### src/rtl/control_sequencer_if.sv
// Handshake and control bundle between a requester and control_sequencer.
// master drives start/op and observes status and datapath controls; slave is the sequencer.
interface control_sequencer_if;
    logic       start;
    logic [1:0] op;
    logic       busy;
    logic       done;
    logic       RAin;
    logic       RBin;
    logic       RZin;
    logic       RAout;
    logic       RBout;
    logic       RZout;

    modport master (
        output start, op,
        input  busy, done, RAin, RBin, RZin, RAout, RBout, RZout
    );

    modport slave (
        input  start, op,
        output busy, done, RAin, RBin, RZin, RAout, RBout, RZout
    );
endinterface

### src/rtl/control_sequencer.sv
// Moore control sequencer producing datapath load/drive strobes for LOADA, ADDA, MOVE and ACC.
// Defining SEQ_SINGLE_STEP_EN adds a step input that gates every advance out of T1, T2 and DONE.
module control_sequencer (
    input  logic clk,
    input  logic clear,
`ifdef SEQ_SINGLE_STEP_EN
    input  logic step,
`endif
    control_sequencer_if.slave bus
);
    typedef enum logic [1:0] {
        S_IDLE = 2'd0,
        S_T1   = 2'd1,
        S_T2   = 2'd2,
        S_DONE = 2'd3
    } state_t;

    localparam logic [1:0] OP_LOADA = 2'b00;
    localparam logic [1:0] OP_ADDA  = 2'b01;
    localparam logic [1:0] OP_MOVE  = 2'b10;
    localparam logic [1:0] OP_ACC   = 2'b11;

    state_t     r_state;
    state_t     w_state_next;
    logic [1:0] r_op;
    logic       w_advance;
    logic       w_needs_t2;
    logic       w_busy, w_done;
    logic       w_ra_in, w_rb_in, w_rz_in;
    logic       w_ra_out, w_rb_out, w_rz_out;

`ifdef SEQ_SINGLE_STEP_EN
    assign w_advance = step;
`else
    assign w_advance = 1'b1;
`endif

    assign w_needs_t2 = (r_op == OP_ADDA) || (r_op == OP_ACC);

    // op is captured only on acceptance so that later changes on the bus cannot disturb a sequence
    always_ff @(posedge clk or negedge clear) begin
        if (!clear) begin
            r_state <= S_IDLE;
            r_op    <= OP_LOADA;
        end else begin
            r_state <= w_state_next;
            if (r_state == S_IDLE && bus.start) begin
                r_op <= bus.op;
            end
        end
    end

    always_comb begin
        w_state_next = r_state;
        case (r_state)
            S_IDLE: if (bus.start) w_state_next = S_T1;
            S_T1:   if (w_advance) w_state_next = w_needs_t2 ? S_T2 : S_DONE;
            S_T2:   if (w_advance) w_state_next = S_DONE;
            S_DONE: if (w_advance) w_state_next = S_IDLE;
            default: w_state_next = S_IDLE;
        endcase
    end

    // Each state enables at most one source and one destination on the shared bus
    always_comb begin
        w_busy   = 1'b0;
        w_done   = 1'b0;
        w_ra_in  = 1'b0;
        w_rb_in  = 1'b0;
        w_rz_in  = 1'b0;
        w_ra_out = 1'b0;
        w_rb_out = 1'b0;
        w_rz_out = 1'b0;
        case (r_state)
            S_T1: begin
                w_busy = 1'b1;
                case (r_op)
                    OP_LOADA: w_ra_in = 1'b1;
                    OP_ADDA:  begin w_ra_out = 1'b1; w_rz_in = 1'b1; end
                    OP_MOVE:  begin w_ra_out = 1'b1; w_rb_in = 1'b1; end
                    OP_ACC:   begin w_rb_out = 1'b1; w_rz_in = 1'b1; end
                    default:  ;
                endcase
            end
            S_T2: begin
                w_busy   = 1'b1;
                w_rz_out = 1'b1;
                w_rb_in  = 1'b1;
            end
            S_DONE: begin
                w_busy = 1'b1;
                w_done = 1'b1;
            end
            default: ;
        endcase
    end

    assign bus.busy  = w_busy;
    assign bus.done  = w_done;
    assign bus.RAin  = w_ra_in;
    assign bus.RBin  = w_rb_in;
    assign bus.RZin  = w_rz_in;
    assign bus.RAout = w_ra_out;
    assign bus.RBout = w_rb_out;
    assign bus.RZout = w_rz_out;
endmodule

### src/flat_wrapper.sv
// flat-port wrapper written by rule: the top's interface ports become plain ports
module control_sequencer_flat 
  (clk, clear, bus_start, bus_op, bus_busy, bus_done, bus_RAin, bus_RBin, bus_RZin, bus_RAout, bus_RBout, bus_RZout);
  control_sequencer_if bus_i ();
  input  logic clk;
  input  logic clear;
  input wire logic [$bits(bus_i.start)-1:0] bus_start;
  input wire logic [$bits(bus_i.op)-1:0] bus_op;
  output wire logic [$bits(bus_i.busy)-1:0] bus_busy;
  output wire logic [$bits(bus_i.done)-1:0] bus_done;
  output wire logic [$bits(bus_i.RAin)-1:0] bus_RAin;
  output wire logic [$bits(bus_i.RBin)-1:0] bus_RBin;
  output wire logic [$bits(bus_i.RZin)-1:0] bus_RZin;
  output wire logic [$bits(bus_i.RAout)-1:0] bus_RAout;
  output wire logic [$bits(bus_i.RBout)-1:0] bus_RBout;
  output wire logic [$bits(bus_i.RZout)-1:0] bus_RZout;
  assign bus_i.start = bus_start;
  assign bus_i.op = bus_op;
  assign bus_busy = bus_i.busy;
  assign bus_done = bus_i.done;
  assign bus_RAin = bus_i.RAin;
  assign bus_RBin = bus_i.RBin;
  assign bus_RZin = bus_i.RZin;
  assign bus_RAout = bus_i.RAout;
  assign bus_RBout = bus_i.RBout;
  assign bus_RZout = bus_i.RZout;
  control_sequencer u_core (.clk(clk), .clear(clear), .bus(bus_i));
endmodule
### config.mk
export PLATFORM = ihp-sg13g2
export DESIGN_NAME = control_sequencer_flat
export DESIGN_NICKNAME = d
export VERILOG_FILES = /design/src/rtl/control_sequencer_if.sv /design/src/rtl/control_sequencer.sv /design/src/flat_wrapper.sv
export SDC_FILE = /design/constraint.sdc
export NUM_CORES = 1
export LEC_CHECK = 0
export BUFFER_PORTS_ARGS = -buffer_cell sg13g2_buf_1
export CORE_AREA = 30 30 93 96
export CTS_BUF_LIST = sg13g2_buf_8
export DETAILED_ROUTE_END_ITERATION = 10
export DIE_AREA = 0 0 123 126
export PLACE_DENSITY = 0.3
export SYNTH_ARGS = -nofsm -noshare
export SYNTH_HDL_FRONTEND = slang
export SYNTH_SLANG_ARGS = --single-unit
### constraint.sdc
create_clock -name clk -period 0.8 [get_ports clk]
set_clock_uncertainty 0.15 [all_clocks]
set_input_delay 0.04 -clock clk [delete_from_list [all_inputs] [get_ports clk]]
set_output_delay 0.04 -clock clk [all_outputs]
set_load 0.01 [all_outputs]
After elaboration in Yosys (flattened, before gate mapping)

Index checks and enable logic that the tools add are counted.

Output and inout bits: 8
Register bits after elaboration: 4
Input port bits: 5

Reduce and logical (&&, ||, !) cells: 7
Eq/ne operators: 7
Multiplexer cells: 16

Operators with widths:

| cell                                           | count |
|---|---|
| 2-to-1 mux 1 bit                               | 13 |
| == test 2 bit (second input constant)          | 4 |
| one-hot mux 2 bit (4 select lines)             | 1 |
| == test 2 x 1 -> 1 bit (second input constant) | 2 |
| logical NOT 2 bit                              | 2 |
| OR reduction 2 bit                             | 2 |
| OR reduction 3 bit                             | 1 |
| 2-to-1 mux 2 bit                               | 1 |
| != test 2 bit (second input constant)          | 1 |
| one-hot mux 1 bit (2 select lines)             | 1 |
| logical AND 1 bit                              | 1 |
| logical OR 1 bit                               | 1 |

Logic depth before layout (Yosys ltp)

Gate-level depths: netlist (run 1).

Word-level depth: 4
Depth in mapped cells: 3

Least setup slack after synthesis (run 1)

No wires, ideal clock.

Path type: reg-to-reg
From: register u_core.r_state[1]
To: register u_core.r_op[0]
Path buffers: 0
Slack: -31 ps
Arrival time: 563 ps
Required time: 532 ps
Period minus slack after synthesis: 831 ps
Cell stages (with the launch flop): 4
Cell sequence: dfrbpq_1 or2_1 or2_1 mux2_1

Cells in the longest elaborated chain, start to end: 2

Ends and longest elaborated chain:

| element                | RTL line                | source |
|---|---|---|
| from (decl)            | control_sequencer.sv:23 | `state_t r_state;` |
| from (signal assigned) | control_sequencer.sv:46 | `r_state <= w_state_next;` |
| logical NOT 2 bit      | control_sequencer.sv:47 | `if (r_state == S_IDLE && bus.start) begin` |
| logical AND 1 bit      | control_sequencer.sv:47 |  |
| to (signal assigned)   | control_sequencer.sv:48 | `r_op <= bus.op;` |
| to (decl)              | control_sequencer.sv:25 | `logic [1:0] r_op;` |

No other way between the ends.
A chain may end at the register's enable or synchronous reset.

Final worst setup path (run 1)

From: register u_core.r_state[1]
To: output port bus_RBout

Cells in the longest elaborated chain, start to end: 2

Ends and longest elaborated chain:

| element                | RTL line                | source |
|---|---|---|
| == test 2 x 1 -> 1 bit | control_sequencer.sv:74 | `case (r_state)` |
| 2-to-1 mux 1 bit       | control_sequencer.sv:74 |  |
| to (decl)              | flat_wrapper.sv:15      | `output wire logic [$bits(bus_i.RBout)-1:0] bus_RBout;` |

No other way between the ends.

==> reports/metrics.cfg, run 1 <==
[outcome]
status = finished, violations left
violations = setup timing

[critical_path]
cp.arrival_ns = 0.69
rrSetupSlack_ns = -0.02
start_kind = flip-flop
crit_path_end = bus_RBout
critPathRequiredTime_ns = 0.61
critPathSlowestCell = dfrbpq_2
cp-end-kind = output port
path_cells = nand2b_1 > buf_4 > nor2_2 > and2_1 > buf_2
crit_start = u_core.r_state[1]$_DFFE_PN0P_
r2r_end = u_core.r_op[1]$_DFFE_PN0P_
r2r_cells = 3
crit_fanout = 6
reg2reg_from = u_core.r_state[0]$_DFFE_PN0P_
crit_type = flip-flop to output port
cpPeakStageDelay_ns = 0.18

[routing]
drtIter0Drc = 7
drt-metal2-wl_um = 569
route.metal4.wl_um = 0
vias = 218
metal3WireLength_um = 595
wl_mm = 1.165
route.detailed.drc = 0
drt-vias-per-instance = 4.275
dr.pass1.iters = 2
wl_per_cell_um = 22.84
drtAntennaViolNets = 0

[pwr]
peakVddDrop_mv = 10.16
p_leak_nw = 210.4
p_per_area_mw_per_mm2 = 2035

[global_route]
grt_overflow = 0
grt_antenna_before_repair = 0
grt_pass1_vias = 252
grt_use_total = 0.01128
grt_use_metal3 = 0.02004
grt_max_degree = 7
metal4_usage = 0
use_metal2 = 0.02569
grt_pass1_wl_mm = 1.656
gr-max-usage-layer = Metal2

[clock_tree]
cts_buffers = 3
cts.root.buffer_cell = buf_8
htreeDepth = 1
clk_latency_ns = 0.12
cts_tree = built
cts_buffer_depth = 2
clock_sinks = 4
path_clk_slew_ns = 0.02

[timing]
drv_fanout = 0
hold_viol_final = 0
rsz0062_at_grt = yes
drv_slew = 0
setup_viol = 7
fin_crit_ns = 0.8802
slew_headroom = 0.9580
fin_crit_sh = 1.100
tightest_slew_ns = 0.1053
fmax_ghz = 1.136
worst_slack_ns = -0.08020

[layout]
final_cell_mix = buf_1, buf_2, inv_1
diodes = 0
area_delta_synth_final_pct = 77.25
multi_input_area_sq_um = 181.4
n_fill_cell = 305
final_area_sq_um = 678.6
nNetsFinal = 57
layout_commonest_cell = buf_1
ff_latch_area_sq_um = 199.6
drive_gt1_frac = 0.3529

[placement]
dp_slack_ns = -0.04257
io_buffers = 12
placed_area_sq_um = 515.3
place_congestion = 0.4898
hpwl_um = 998.2

[synthesis]
syn-mean-instance-area_sq_um = 15.31
ys_warn_count = 1
syn_nets = 30
yosysSeqAreaShare = 0.5118
ys_ff_latch = 4
ys_types = 11
postSynthCellCount = 25
synthesis.area_sq_um = 382.8

[floorplanning]
die_area_sq_mm = 0.01550
die_width_um = 123
die_h_um = 126
num_tap_cells = 0
row_count = 17
ioPinCount = 13
coreArea_sq_mm = 0.004010
start_util = 0.09548

[flow_run]
maxCapViolations = 0

[hold_path]
holdCritPathClass = input port to async pin

per-stage QoR:
stage / cells / utilization / power (mW) / TNS [ns] / hold WS (ns)
after floorplan: 25 / - / 0.7081 / -0.05682 / -0.01299
after global placement: 43 / 0.1285 / 0.9399 / -0.1173 / 0.08205
after detailed placement: 43 / 0.1285 / 0.9379 / -0.1417 / 0.08160
after CTS: 52 / 0.1683 / 1.406 / -0.4909 / 0.01206
after global routing: 51 / 0.1692 / 1.483 / -0.7465 / 0.02172
final: 51 / 0.1692 / 1.381 / -0.3504 / 0.007111
final cells by class:
type | instances | share of cell area
clock buffers | 3 | 0.1043
clock inverters | 1 | 0.008021
inverters | 4 | 0.03476
multi-input cells | 17 | 0.2674
flip-flops and latches | 4 | 0.2941
repair buffers | 22 | 0.2914
repair_timing:
action                                 4_1_cts  5_1_grt
endpoints found under the hold margin        2        0
setup endpoints to repair                    8       10
gates resized for setup                     10        3
cloned                                       0        0
pin swaps                                    1        0
hold buffers                                 2        0
setup buffers                                3        0
kinds of logic after synthesis:
kind of cell,count (synthesis),share of synthesized area
AOI/OAI and AO/OA,4,0.09479
buffers and inverters,4,0.05687
DFF,4,0.5118
muxes,2,0.09479
and+or+nand+nor,11,0.2417
routing by layer:
layer,up-vias,part of all wire
Metal1,134,-
Metal2,84,0.49
Metal4,0,0
Metal3,0,0.51
Metal5,-,0
sequential cells by signal (all words and copies together), names as in the netlist:
signal,count
u_core.r_op,2
u_core.r_state,2
synth_stat cells:
master / instances / area [sq um]
nor3_1: 1 / 9.072
nor2_1: 1 / 7.258
o21ai_1: 3 / 27.22
and2_1: 2 / 18.14
inv_1: 4 / 21.77
or2_1: 2 / 18.14
mux2_1: 2 / 36.29
nand2_1: 3 / 21.77
dfrbpq_1: 4 / 196.0
a21oi_1: 1 / 9.072
nand2b_1: 2 / 18.14
worst max-delay path: cells and delay by family, from the launching register on:
family | cells | cell delay, ns
buffers and inverters | 2 | 0.17
and+or+nand+nor | 3 | 0.22
DFF | 1 | 0.18
worst min-delay path by stage:
stage,start,to,slack (ns)
after floorplan,clear,u_core.r_op[0]$_DFFE_PN0P_,-0.01
after global placement,bus_op[1],u_core.r_op[1]$_DFFE_PN0P_,0.08
after detailed placement,bus_op[0],u_core.r_op[0]$_DFFE_PN0P_,0.08
after CTS,clear,u_core.r_op[1]$_DFFE_PN0P_,0.01
after global routing,clear,u_core.r_op[1]$_DFFE_PN0P_,0.02
final,clear,u_core.r_op[1]$_DFFE_PN0P_,0.007
report_power, final:
| group | total (mW) | switching [mW] | internal [mW] |
|---|---|---|---|
| Combinational | 0.550 | 0.266 | 0.284 |
| Clock | 0.358 | 0.0801 | 0.278 |
| Sequential | 0.472 | 0.0490 | 0.423 |
Note: power is estimated with default switching activity, not from simulation.
==> inputs of run 2 (changes only) <==
--- a/config.mk
+++ b/config.mk
@@ -5,6 +5,7 @@
 export SDC_FILE = /design/constraint.sdc
 export NUM_CORES = 1
 export LEC_CHECK = 0
+export ABC_AREA = 1
 export BUFFER_PORTS_ARGS = -buffer_cell sg13g2_buf_1
 export CORE_AREA = 30 30 93 96
 export CTS_BUF_LIST = sg13g2_buf_8
==> reports/metrics.cfg, run 2 <==
[synthesis]
synthesis.area_sq_um = 435.5  ; +14%
syn_nets = 40  ; +33%
synth_top_area_share = 0.4500  ; -0.06185
synth_ff_type = dfrbpq_1
synth_area_leaders = dfrbpq_1, nand2_1, inv_1, nand3_1, nor3_1
yosys-top-cells-count = inv_1, nand2_1, dfrbpq_1, nand3_1
ys_warn_count = 1  ; unchanged
ys_types = 10  ; -1
yosysTopAreaCell = dfrbpq_1
yosysSeqAreaShare = 0.4500  ; -0.06185
postSynthCellCount = 35  ; +40%
ys_ff_latch = 4  ; unchanged
syn-mean-instance-area_sq_um = 12.44  ; -19%

[routing]
route.detailed.drc = 0  ; unchanged
drtAntennaViolNets = 0  ; unchanged
drtIter0Drc = 5  ; -2
wl_mm = 1.194  ; +2.5%
dr.pass1.iters = 2  ; unchanged
wl_per_cell_um = 20.59  ; -9.9%
drt-vias-per-instance = 4.397  ; +2.9%
vias = 255  ; +17%

[layout]
drive_gt1_frac = 0.4828  ; +0.1298
top_regs = u_core.r_op x2, u_core.r_state x2
area_delta_synth_final_pct = 66.67
nNetsFinal = 65  ; +14%
final_cell_mix = buf_2, buf_1, nand2_1
n_fill_cell = 309  ; +1.3%
diodes = 0  ; unchanged
layout_commonest_cell = buf_2
final_area_sq_um = 725.8  ; +7.0%
final_core_util = 0.1810  ; +0.01176

[floorplanning]
row_count = 17  ; unchanged
ioPinCount = 13  ; unchanged
die_width_um = 123  ; unchanged
coreArea_sq_mm = 0.004010  ; unchanged
num_tap_cells = 0  ; unchanged
die_area_sq_mm = 0.01550  ; unchanged
start_util = 0.1086  ; +0.01312
die_h_um = 126  ; unchanged

[critical_path]
critPathRequiredTime_ns = 0.61  ; about the same
critPathSlowestCell = dfrbpq_2
crit_family = flip-flops
crit_fanout = 4  ; -2
rrSetupSlack_ns = 0.01  ; +0.03 ns
r2r_cells = 5  ; +2
cp.arrival_ns = 0.63  ; -0.06 ns
start_kind = flip-flop
cp.depth = 5  ; unchanged
cpPeakStageDelay_ns = 0.20  ; +0.02 ns
crit_type = flip-flop to output port
cp-end-kind = output port
path_cells = inv_4 > nor2_2 > inv_2 > nor3_2 > buf_2
critical_path_buf_inv_count = 3  ; +1

[timing]
drv_slew = 0  ; unchanged
hold_viol_final = 0  ; unchanged
setup_viol = 5  ; -2
worst_slack_ns = -0.02362  ; +0.05658 ns
tightest_slew_ns = 0.1024  ; -0.002930 ns
fmax_ghz = 1.214  ; +6.9%
drv_fanout = 0  ; unchanged
fin_crit_ns = 0.8236  ; -0.05658 ns
slew_headroom = 0.9592  ; +0.001168
fin_crit_sh = 1.030  ; -0.07073
rsz0062_at_grt = yes

[clock_tree]
cts_buffer_depth = 2  ; unchanged
cts.root.buffer_cell = buf_8
htreeDepth = 1  ; unchanged
cts_buffers = 3  ; unchanged
path_clk_slew_ns = 0.02  ; about the same
clock_sinks = 4  ; unchanged
clk_latency_ns = 0.12  ; about the same
cts_tree = built

[placement]
placed_area_sq_um = 544.3  ; +5.6%
hpwl_mm = 1.012  ; +1.4%
dp_slack_ns = -0.0005644  ; +0.04200 ns
place_congestion = 0.4861  ; -0.76%
io_buffers = 12  ; unchanged

[global_route]
grt_use_total = 0.01198  ; +0.0007087
grt_max_degree = 7  ; unchanged
grt_overflow = 0  ; unchanged
grt_pass1_vias = 272  ; +7.9%
grt_pass1_wl_mm = 1.879  ; +13%
grt_antenna_before_repair = 0  ; unchanged

[hold_path]
holdCritPathClass = input port to async pin

[outcome]
violations = setup timing
status = finished, violations left

[pwr]
peakVddDrop_mv = 11.21  ; +10%
p_per_area_mw_per_mm2 = 1915  ; -5.9%
power_mw = 1.390  ; +0.64%
p_leak_nw = 206.2  ; -2.0%

[flow_run]
maxCapViolations = 0  ; unchanged

run 2: final timing paths:
check                                                end                     startpoint
max                                            bus_RBout  u_core.r_state[0]$_DFFE_PN0P_
min reg2reg                   u_core.r_op[0]$_DFFE_PN0P_     u_core.r_op[0]$_DFFE_PN0P_
max reg2reg                   u_core.r_op[1]$_DFFE_PN0P_  u_core.r_state[0]$_DFFE_PN0P_
min                           u_core.r_op[0]$_DFFE_PN0P_                          clear
max in group asynchronous  u_core.r_state[0]$_DFFE_PN0P_                          clear
min in group clk              u_core.r_op[0]$_DFFE_PN0P_                      bus_start
run 2: metrics by stage:
| step | setup TNS [ns] | hold slack, ns | instances |
|---|---|---|---|
| 6_report | -0.05207 | 0.006527 | 58 |
| 5_1_grt | -0.5308 | 0.009528 | 58 |
| 4_1_cts | -0.1016 | 0.006903 | 57 |
| 3_5_place_dp | -0.0005644 | 0.08371 | 50 |
| 3_3_place_gp | -0.002162 | 0.08125 | 50 |
| 2_1_floorplan | 0 | -0.01299 | 35 |
run 2: cell type report:
cell class	count	area (sq um)	area share
inverter	9	58.06	0.08000
multi-input combinational	22	214.1	0.2950
sequential	4	201.4	0.2775
clock buffer	3	70.76	0.09750
timing repair buffer	20	181.4	0.2500
run 2: cells by family (layout without fill, tap and decap cells):
kind of cell | Yosys count | after routing | synth area share
buffers and inverters | 9 | 32 | 0.1250
AND/OR/NAND/NOR | 21 | 21 | 0.4042
flip-flops | 4 | 4 | 0.4500
AO/OA/AOI/OAI | 1 | 1 | 0.02083
run 2: what timing repair did:
item | CTS | global route
setup buffers | 2 | 1
endpoints found under the hold margin | 2 | 0
pin swaps | 4 | 2
hold buffers | 2 | 0
setup endpoints to repair | 8 | 11
gates resized for setup | 18 | 3
run 2: metal layers:
| layer | global-route usage | routed length (um) | vias to the layer above |
|---|---|---|---|
| Metal5 | 0 | 0 | - |
| Metal4 | 0 | 0 | 0 |
| Metal3 | 0.01711 | 551 | 0 |
| Metal2 | 0.03287 | 642 | 98 |
| Metal1 | - | - | 157 |
run 2: power breakdown:
| part | internal [mW] | total [mW] | switching, mW |
|---|---|---|---|
| Combinational | 0.254 | 0.546 | 0.292 |
| Sequential | 0.421 | 0.501 | 0.0796 |
| Clock | 0.274 | 0.343 | 0.0688 |
run 2: worst register-to-register path: stages, from the launching register on:
cell	delay, ns
dfrbpq_2	0.20
buf_2	0.08
nor2_2	0.09
nand2_2	0.07
nand2_1	0.04
nand2_1	0.05
